### config.mk
export PLATFORM = ihp-sg13g2
export DESIGN_NAME = ev_session_table
export DESIGN_NICKNAME = d
export VERILOG_FILES = /design/src/rtl/session_pkg.sv /design/src/rtl/session_slot.sv /design/src/rtl/ev_session_table.sv
export SDC_FILE = /design/constraint.sdc
export NUM_CORES = 2
export LEC_CHECK = 0
export BUFFER_PORTS_ARGS = -buffer_cell sg13g2_buf_4
export CORE_MARGIN = 20
export CORE_UTILIZATION = 41
export DETAILED_ROUTE_END_ITERATION = 16
export SLEW_MARGIN = 5
export SYNTH_ARGS = -nofsm -noshare
export SYNTH_HDL_FRONTEND = slang
export SYNTH_HIERARCHICAL = 1
export SYNTH_SLANG_ARGS = --single-unit
### constraint.sdc
create_clock -name clk -period 3.41 [get_ports clk]
set_input_delay 0.5115 -clock clk [delete_from_list [all_inputs] [get_ports clk]]
set_output_delay 0.5115 -clock clk [all_outputs]
set_load 0.005 [all_outputs]
### src/rtl/session_pkg.sv
// Shared types for the EV session store: FSM states, slot record and the
// token/key proof tag that the authentication side also computes.
package session_pkg;

    localparam int unsigned SESSION_LIFE_W = 16;
    localparam int unsigned SESSION_DATA_W = 64;

    typedef enum logic [1:0] {
        IDLE      = 2'd0,
        OPEN_SCAN = 2'd1,
        REQ_SCAN  = 2'd2,
        RESP      = 2'd3
    } sess_state_e;

    typedef struct packed {
        logic                      valid;
        logic [SESSION_DATA_W-1:0] psid;
        logic [SESSION_DATA_W-1:0] tk;
        logic [SESSION_DATA_W-1:0] key;
        logic [SESSION_LIFE_W-1:0] life;
    } session_slot_t;

    function automatic logic [SESSION_DATA_W-1:0] session_tag(
        input logic [SESSION_DATA_W-1:0] tk,
        input logic [SESSION_DATA_W-1:0] key
    );
        return tk ^ key;
    endfunction

endpackage

### src/rtl/session_slot.sv
// One session slot: credential registers, tick-driven lifetime and a
// one-cycle expiry pulse. A write on a tick edge takes priority.
module session_slot
    import session_pkg::*;
#(
    parameter int unsigned T_VALID = 60
) (
    input  logic                      clk,
    input  logic                      rst,
    input  logic                      wr_en,
    input  logic [SESSION_DATA_W-1:0] wr_psid,
    input  logic [SESSION_DATA_W-1:0] wr_tk,
    input  logic [SESSION_DATA_W-1:0] wr_key,
    input  logic                      tick,
    output session_slot_t             slot,
    output logic                      expire,
    output logic                      expiring_c
);

    localparam logic [SESSION_LIFE_W-1:0] LIFE_INIT = SESSION_LIFE_W'(T_VALID);
    localparam logic [SESSION_LIFE_W-1:0] LIFE_ONE  = SESSION_LIFE_W'(1);

    // High on the cycle whose closing edge invalidates this slot.
    assign expiring_c = slot.valid && tick && (slot.life == LIFE_ONE);

    always_ff @(posedge clk or negedge rst) begin
        if (!rst) begin
            slot   <= '0;
            expire <= 1'b0;
        end else begin
            expire <= 1'b0;
            if (wr_en) begin
                slot.valid <= 1'b1;
                slot.psid  <= wr_psid;
                slot.tk    <= wr_tk;
                slot.key   <= wr_key;
                slot.life  <= LIFE_INIT;
            end else if (tick && slot.valid && (slot.life != '0)) begin
                slot.life <= slot.life - LIFE_ONE;
                if (expiring_c) begin
                    slot.valid <= 1'b0;
                    expire     <= 1'b1;
                end
            end
        end
    end

endmodule

### src/rtl/ev_session_table.sv
// Session-credential table: stores sessions after authentication, answers
// charge-authorisation lookups with a fixed-latency full scan, ages sessions.
module ev_session_table
    import session_pkg::*;
#(
    parameter int unsigned DEPTH   = 4,
    parameter int unsigned T_VALID = 60
) (
    input  logic                       clk,
    input  logic                       rst,
    input  logic                       open_valid,
    output logic                       open_ready,
    input  logic [63:0]                open_psid,
    input  logic [63:0]                open_tk,
    input  logic [63:0]                open_key,
    output logic                       open_done,
    output logic                       open_ok,
    output logic [$clog2(DEPTH)-1:0]   open_slot,
    input  logic                       req_valid,
    output logic                       req_ready,
    input  logic [63:0]                req_psid,
    input  logic [63:0]                req_tag,
    output logic                       resp_valid,
    output logic                       resp_grant,
    output logic [$clog2(DEPTH)-1:0]   resp_slot,
    input  logic                       tick,
    output logic [DEPTH-1:0]           expire_mask,
    output logic [$clog2(DEPTH):0]     active_count
);

    localparam int unsigned IDX_W = $clog2(DEPTH);
    localparam int unsigned CNT_W = IDX_W + 1;
    localparam int unsigned LAST  = DEPTH - 1;

    sess_state_e               state;
    logic                      rdy_q;
    logic [IDX_W-1:0]          scan_idx;
    logic [SESSION_DATA_W-1:0] cap_psid;
    logic [SESSION_DATA_W-1:0] cap_tk;
    logic [SESSION_DATA_W-1:0] cap_key;
    logic                      found_q;
    logic [IDX_W-1:0]          found_idx_q;
    logic                      grant_q;
    logic                      free_q;
    logic [IDX_W-1:0]          free_idx_q;

    session_slot_t             slots [DEPTH];
    logic [DEPTH-1:0]          expiring;
    logic [DEPTH-1:0]          wr_en_c;

    session_slot_t             cur;
    logic                      last_c;
    logic                      hit_c;
    logic                      found_c;
    logic [IDX_W-1:0]          found_idx_c;
    logic                      grant_c;
    logic                      free_c;
    logic [IDX_W-1:0]          free_idx_c;
    logic [CNT_W-1:0]          cnt_c;

    for (genvar gi = 0; gi < DEPTH; gi++) begin : g_slot
        session_slot #(.T_VALID(T_VALID)) u_slot (
            .clk        (clk),
            .rst        (rst),
            .wr_en      (wr_en_c[gi]),
            .wr_psid    (cap_psid),
            .wr_tk      (cap_tk),
            .wr_key     (cap_key),
            .tick       (tick),
            .slot       (slots[gi]),
            .expire     (expire_mask[gi]),
            .expiring_c (expiring[gi])
        );
    end

    assign open_ready = rdy_q;
    assign req_ready  = rdy_q && !open_valid;

    // Running scan results; the *_q copies hold what earlier slots produced.
    always_comb begin
        cur         = slots[scan_idx];
        last_c      = (scan_idx == IDX_W'(LAST));
        hit_c       = cur.valid && (cur.psid == cap_psid);
        found_c     = found_q || hit_c;
        found_idx_c = found_q ? found_idx_q : scan_idx;
        grant_c     = found_q ? grant_q
                              : (hit_c && (session_tag(cur.tk, cur.key) == cap_tk)
                                 && !expiring[scan_idx]);
        free_c      = free_q || !cur.valid;
        free_idx_c  = free_q ? free_idx_q : scan_idx;
        wr_en_c     = '0;
        if ((state == OPEN_SCAN) && last_c) begin
            if (found_c) begin
                wr_en_c[found_idx_c] = 1'b1;
            end else if (free_c) begin
                wr_en_c[free_idx_c] = 1'b1;
            end
        end
    end

    always_comb begin
        cnt_c = '0;
        for (int i = 0; i < DEPTH; i++) begin
            cnt_c = cnt_c + CNT_W'(slots[i].valid);
        end
    end

    always_ff @(posedge clk or negedge rst) begin
        if (!rst) begin
            state        <= IDLE;
            rdy_q        <= 1'b0;
            scan_idx     <= '0;
            cap_psid     <= '0;
            cap_tk       <= '0;
            cap_key      <= '0;
            found_q      <= 1'b0;
            found_idx_q  <= '0;
            grant_q      <= 1'b0;
            free_q       <= 1'b0;
            free_idx_q   <= '0;
            open_done    <= 1'b0;
            open_ok      <= 1'b0;
            open_slot    <= '0;
            resp_valid   <= 1'b0;
            resp_grant   <= 1'b0;
            resp_slot    <= '0;
            active_count <= '0;
        end else begin
            open_done    <= 1'b0;
            open_ok      <= 1'b0;
            open_slot    <= '0;
            resp_valid   <= 1'b0;
            resp_grant   <= 1'b0;
            resp_slot    <= '0;
            active_count <= cnt_c;
            case (state)
                IDLE: begin
                    rdy_q       <= 1'b1;
                    scan_idx    <= '0;
                    found_q     <= 1'b0;
                    found_idx_q <= '0;
                    grant_q     <= 1'b0;
                    free_q      <= 1'b0;
                    free_idx_q  <= '0;
                    if (rdy_q && open_valid) begin
                        state    <= OPEN_SCAN;
                        rdy_q    <= 1'b0;
                        cap_psid <= open_psid;
                        cap_tk   <= open_tk;
                        cap_key  <= open_key;
                    end else if (rdy_q && req_valid) begin
                        state    <= REQ_SCAN;
                        rdy_q    <= 1'b0;
                        cap_psid <= req_psid;
                        cap_tk   <= req_tag;
                    end
                end
                OPEN_SCAN, REQ_SCAN: begin
                    found_q     <= found_c;
                    found_idx_q <= found_idx_c;
                    grant_q     <= grant_c;
                    free_q      <= free_c;
                    free_idx_q  <= free_idx_c;
                    scan_idx    <= scan_idx + IDX_W'(1);
                    if (last_c) begin
                        state <= RESP;
                        if (state == OPEN_SCAN) begin
                            open_done <= 1'b1;
                            open_ok   <= found_c || free_c;
                            open_slot <= found_c ? found_idx_c
                                                 : (free_c ? free_idx_c : '0);
                        end else begin
                            resp_valid <= 1'b1;
                            resp_grant <= grant_c;
                            resp_slot  <= found_c ? found_idx_c : '0;
                        end
                    end
                end
                RESP: begin
                    state <= IDLE;
                    rdy_q <= 1'b1;
                end
                default: state <= IDLE;
            endcase
        end
    end

endmodule

# ---- Yosys cells after proc, flatten, opt, wreduce, memory -nomap -nowiden
# Index checks and enable logic that the tools add are counted.
dict set report totals {
  inputBits 325
  wordCells 206
  regBits 1055
}
dict set report classes {
  eq_ne 12
  n_reduce_logical 51
  add_sub_neg 8
  bitwise 2
  n_mux 85
  n_lt_le_gt_ge 6
}
# cell n
set op_table {}
lappend op_table {{209-bit binary-select mux with 2-bit select} 1}
lappend op_table {{209-bit two-way mux} 2}
lappend op_table {{64-bit two-way mux} 4}
lappend op_table {{64-bit == test} 2}
lappend op_table {{16-bit two-way mux} 8}
lappend op_table {{16-bit by 1-bit == test with 1-bit output, second input constant} 4}
lappend op_table {{16-bit nonzero test} 4}
lappend op_table {{16-bit by 1-bit subtractor with 16-bit output, second input constant} 4}
lappend op_table {{64-bit bitwise XOR} 1}
lappend op_table {{1-bit two-way mux} 42}
lappend op_table {{2-bit two-way mux} 14}
lappend op_table {{2-bit nonzero test} 11}
lappend op_table {{1-bit logical AND} 21}
lappend op_table {{2-bit AND reduction} 7}
lappend op_table {{4-bit two-way mux} 3}
lappend op_table {{2-bit case mux with 2 select lines} 3}
lappend op_table {{2-bit by 3-bit < comparator with 1-bit output, second input constant} 3}
lappend op_table {{1-bit case mux with 2 select lines} 4}
lappend op_table {{2-bit == test, second input constant} 3}
lappend op_table {{2-bit case mux with 3 select lines} 1}
lappend op_table {{1-bit demux with 2-bit select} 2}
lappend op_table {{2-bit by 1-bit >= comparator with 1-bit output, second input constant} 2}
lappend op_table {{2-bit by 1-bit adder with 3-bit output} 1}
lappend op_table {{3-bit by 1-bit adder with 3-bit output} 1}
lappend op_table {{other kinds (12)} 16}

# ---- Depth between registers and ports, before layout
dict set report depth {
  word_depth 12
  ltp_mapped 19
  depth_no_buf 12
}

# ---- By module
# The synthesis kept the hierarchy.
# mod cells_each area_each_um2 n_inst
set modules_own_cells {}
lappend modules_own_cells {{session_slot (g_slot[0].u_slot ...)} 504 14762.0 3}
lappend modules_own_cells {ev_session_table 1937 32980.7 1}
lappend modules_own_cells {{session_slot (g_slot[3].u_slot)} 507 14812.8 1}

# ---- Worst setup path after synthesis
# OpenSTA, ideal clock, no wires.
dict set report synth_timing {
  kind {reg2reg}
  startpoint {reg scan_idx[0]}
  endpoint {reg g_slot[3].u_slot/slot[155] in the netlist's numbering}
  stages_incl_launch_ff 16
  t_arrival_ns 2.363
  setup_time_ns 0.122
  path_buffers 6
  synth_period_minus_slack_ns 2.485
  setup_slack_ns 0.925
  cell_sequence {dfrbpq_1 > buf_16 > buf_4 > mux4_1 > xor2_1 > nor4_2 > nand4_1 > nor4_2 > nor2_1 > buf_4 > nand3b_1 > a21oi_1 > buf_1 > buf_1 > buf_1 > mux2_1}
}
dict set report synth_between {
  elab_chain_len 9
  elab_cells_between_ends 26
  classes_between {4 x order compare; 2 x eq/ne; 12 x mux; 1 x bitwise; 7 x reduce/logical}
}
# item line_no
set synth_lines {}
lappend synth_lines {{from (decl)} ev_session_table.sv:37} ;# logic [IDX_W-1:0] scan_idx;
lappend synth_lines {{from (signal assigned)} ev_session_table.sv:164} ;# scan_idx <= scan_idx + IDX_W'(1);
lappend synth_lines {{2-bit NOT with 3-bit output (implied by the code)} ev_session_table.sv:81} ;# cur = slots[scan_idx];
lappend synth_lines {{209-bit binary-select mux with 2-bit select} ev_session_table.sv:81}
lappend synth_lines {{209-bit two-way mux (implied by the code) (2 in a row)} ev_session_table.sv:81}
lappend synth_lines {{64-bit == test or 1-bit logical NOT (tied branches)} {ev_session_table.sv:83, ev_session_table.sv:89}}
lappend synth_lines {{1-bit logical AND or 1-bit logical OR (tied branches)} {ev_session_table.sv:83, ev_session_table.sv:89}}
lappend synth_lines {{1-bit logical OR or 4-bit two-way mux (tied branches)} {ev_session_table.sv:84, ev_session_table.sv:95}}
lappend synth_lines {{4-bit two-way mux} ev_session_table.sv:93} ;# if (found_c) begin
lappend synth_lines {{4-bit two-way mux *} ev_session_table.sv:92} ;# if ((state == OPEN_SCAN) && last_c) begin
lappend synth_lines {{named net wr_en_c[3]} ev_session_table.sv:49} ;# logic [DEPTH-1:0] wr_en_c;
lappend synth_lines {{to (decl)} session_slot.sv:15} ;# output session_slot_t slot,
# Mark *: on every way through the listed nets, which the timed path passes. The rest lies on a longest branch. The select of a mux whose other input is x is not followed.
# A chain may end at the register's enable or synchronous reset.

# ---- Final worst setup path
dict set report layout_timing {
  startpoint {reg scan_idx[0]}
  endpoint {reg grant_q}
}
dict set report layout_between {
  elab_chain_len 10
  elab_cells_between_ends 15
  classes_between {2 x eq/ne; 7 x mux; 2 x bitwise; 4 x reduce/logical}
}
# item line_no
set layout_lines {}
lappend layout_lines {{2-bit NOT with 3-bit output (implied by the code)} ev_session_table.sv:81}
lappend layout_lines {{209-bit binary-select mux with 2-bit select} ev_session_table.sv:81}
lappend layout_lines {{209-bit two-way mux (implied by the code) (2 in a row)} ev_session_table.sv:81}
lappend layout_lines {{64-bit bitwise XOR or 64-bit == test (tied branches)} {session_pkg.sv:27, ev_session_table.sv:83}}
lappend layout_lines {{64-bit == test or 1-bit logical AND (tied branches)} {ev_session_table.sv:87, ev_session_table.sv:83}}
lappend layout_lines {{1-bit logical AND} ev_session_table.sv:87} ;# : (hit_c && (session_tag(cur.tk, cur.key) == cap_tk)
lappend layout_lines {{1-bit logical AND *} ev_session_table.sv:88} ;# && !expiring[scan_idx]);
lappend layout_lines {{1-bit two-way mux *} ev_session_table.sv:86} ;# grant_c = found_q ? grant_q
lappend layout_lines {{1-bit case mux with 2 select lines *} ev_session_table.sv:136} ;# case (state)
lappend layout_lines {{to (signal assigned)} ev_session_table.sv:161} ;# grant_q <= grant_c;
lappend layout_lines {{to (decl)} ev_session_table.sv:43} ;# logic grant_q;
# Every way passes the cells marked *; elsewhere a longest branch is shown, timed or not. The select of a mux whose other input is x is not followed.

==> results.md <==
- Cell with the most instances after synthesis: dfrbpq_1
- Root Buffer: buf_16
- #FFs+latches synth: 1,055
- Vias in the first global route: 36,000
- Startpoint types: flip-flop
- Failing checks: max-fanout violations
- Worst path max stage delay: 440 ps
- Worst slew margin: 70.5%
- Filler cells: 11,800
- Critical path cell sequence: buf_2 > buf_1 > buf_1 > buf_1 > mux4_1 > xor2_1 > xnor2_1 > and4_1 > and4_1 > nand4_1 > o21ai_1 > nor2_1 > o21ai_1
- DR pass1 iterations: 5
- Worst hold slack: 294 ps
- Peak supply drop: 0.00865 V
- Nature of the critical path endpoint: flip-flop
- Initial antenna violation count: 0
- CORE AREA: 222,000 sq um
- Net count after synthesis: 4,281
- Area of the multi-input gates: 37,400 sq um
- Status: finished with violations
- CP Class: flip-flop to flip-flop
- First-pass GRT wire length: 282 mm
- Count of max-cap constraint violations: 0
- Tot Pwr: 53,400 uW
- Share of layout cells above drive strength 1: 14.5%
- Fin Setup TNS: 0 ps
- Mean routed wirelength per cell: 39.6 um
- CTS H-tree lvls: 5
- Setup violations, final: 0
- Commonest cells post-synth: dfrbpq_1 (1,055), mux2_1 (976), a21oi_1 (211)
- Max-fanout violation count: 3
- Die area: 264,000 sq um
- Synth warnings: 7
- Min Clock Period, post-route: 3190 ps
- Starting Density: 41.5%
- Synth unique cells: 36
- FF-to-FF Start: scan_idx[0]
- Skew final: 15.5 ps
- Remaining DRCs: 0
- Internal reg-to-reg setup slack: 220 ps
- Chip height: 514 um
- CTS sink cnt: 1,055
- Tap Cells: 0
- Gr busiest metal: Metal2
- Unrepaired setup endpoints after global routing: false
- Fin nets: 5,109
- Final Cycle Share: 93.6%
- Total I/O pin count: 342
- Initial DRC count: 1,511
- Post-Layout Cell Count: 4,794
- Top cells by area, synth: dfrbpq_1 (56%), mux2_1 (19%), mux4_1 (4.9%)
- Min-delay src: open_key[53]
- Detail Placement HPWL: 148 mm
- Reg2reg end: grant_q
- Crit path capture: grant_q
- Cells after Synth: 3,956
- Fmax: 313 MHz
- Placed cells: 4,599
- Cell area after layout: 108,000 sq um
- HP Class: input port to flip-flop
- Critical Path RT: 3690 ps
- Final ANT Viol Nets: 0
- TritonCTS Buffers: 181
- Synth-to-layout area growth: 17.1%
- Final hold violation count: 0
- Routing usage on Metal2: 21.2%
- Worst-path clk slew: 20 ps
- Synthesized cell area: 92,100 sq um
- CP Launch Point: scan_idx[0]
- Port Buf Inserts: 341
- Via count: 33,100
- Sequential area share after synthesis: 56.1%
- Post-place instance area: 99,300 sq um
- Routed WL: 190 mm
- CTS tree: done
- Area leader, netlist: dfrbpq_1
- WP data arrival: 3480 ps
- Slowest-stage cell, CP: buf_1
- PwrDens: 496 nW/um^2
- GR Util Metal3: 15.6%
- Largest net degree at the start of global routing: 17
- Overflow after GRT: 0
- Leak Pwr: 8.01 uW
- Post-synth top area share: 56.1%
- Dominant synthesized flop cell: dfrbpq_1
- Metal4 Use GR: 0.239%
- Clock latency on the worst-skew pair: 410 ps
- Synthesized area per cell: 23.3 sq um
- GR Util All Layers: 9.13%
- Register Area: 51,700 sq um
- Crit path top cell by count: buf_1
- Number of vias per cell: 6.89
- Clock Path Buffers: 4
- CP max FO: 8
- Cells on worst reg2reg path: 13
- Worst Tran Pin Value: 740 ps
- RePlAce Congestion: 0.559
- Max Slew Vio Count: 0
- Row count: 124
- Die width: 514 um
-- critical path, delay by kind of cell (launching register included) --
| kind | cells | cell delay [ps] |
|---|---|---|
| DFF | 1 | 200 |
| buffers and inverters | 4 | 1120 |
| muxes | 1 | 340 |
| AOI/OAI and AO/OA | 2 | 340 |
| xor gates and xnor gates | 2 | 380 |
| and+or+nand+nor | 4 | 670 |
-- cell type report --
cell class                      count  share of cell area, %
Sequential cell                  1055                   47.9
Multi-Input combinational cell   2572                   34.7
Timing Repair Buffer              918                   9.24
Clock buffer                      185                   7.78
Inverter                           56                  0.293
Antenna cell                        7                 0.0353
Clock inverter                      1                0.00505
-- repair_timing --
item,in CTS,in global routing
endpoints found under the setup margin,4,121
gates resized for setup,0,7
hold buffers,0,0
cloned,0,0
setup buffers,0,2
pin swaps,1,3
-- sequential cells by signal, indices dropped and copies added, names as in the netlist, 2 cells and up --
name / flops
g_slot.u_slot/slot: 836
cap_key: 64
cap_psid: 64
cap_tk: 64
g_slot.u_slot/expire: 4
active_count: 3
found_idx_q: 2
free_idx_q: 2
open_slot: 2
resp_slot: 2
scan_idx: 2
state: 2
-- logic make-up (layout without fill, tap and decap cells) --
kind of cell    after synthesis  in the layout  synth area share, %
compound gates              484            484                 5.04
xor+xnor                    244            244                 3.85
buf+inv                     329           1160                 3.25
flops                      1055           1055                 56.1
mux                        1094           1094                 24.1
other cells                   0              7                    0
simple gates                750            750                 7.62
-- metrics by stage --
stage               setup slack (ps)  utilization, %
floorplan                        925               -
global route                    15.7            48.6
finish                           217            48.6
CTS                             16.0            48.6
global placement                 120            44.8
detailed placement              17.3            44.8
-- power breakdown --
group / switching, uW / internal (uW)
registers: 3060 / 24200
logic: 6670 / 7790
clock network: 3810 / 7890
-- cell usage in the layout, fill, tap and decap left out, types with 6 or more instances in the layout --
cell / n
nand4_1: 34
xnor2_1: 158
and3_1: 6
o21ai_1: 195
nor3_1: 41
inv_1: 55
a21o_1: 16
a221oi_1: 22
or4_1: 27
nor4_2: 12
xor2_1: 86
antennanp: 7
nand2_1: 153
buf_2: 97
buf_16: 185
mux2_1: 976
nand3_1: 25
a22oi_1: 40
nand2b_1: 50
dfrbpq_1: 1055
nor4_1: 31
or2_1: 32
a21oi_1: 211
nor2b_1: 33
nor2_1: 126
buf_8: 31
buf_1: 429
mux4_1: 118
nand3b_1: 32
or3_1: 27
and4_1: 12
buf_4: 361
and2_1: 104
-- worst min-delay path by stage --
stage	to	slack, ps	cells past startpoint
floorplan	free_idx_q[1]	260	2
global placement	free_idx_q[1]	280	2
detailed placement	free_idx_q[1]	290	2
CTS	cap_key[53]	200	2
global route	cap_key[53]	200	2
finish	cap_key[53]	290	2
-- routing by layer --
metal	vias to the layer above	routed length [um]
Metal1	16900	-
Metal2	15600	95900
Metal3	557	88800
Metal4	12	5090
Metal5	-	123
Note: power is estimated with default switching activity, not from simulation.
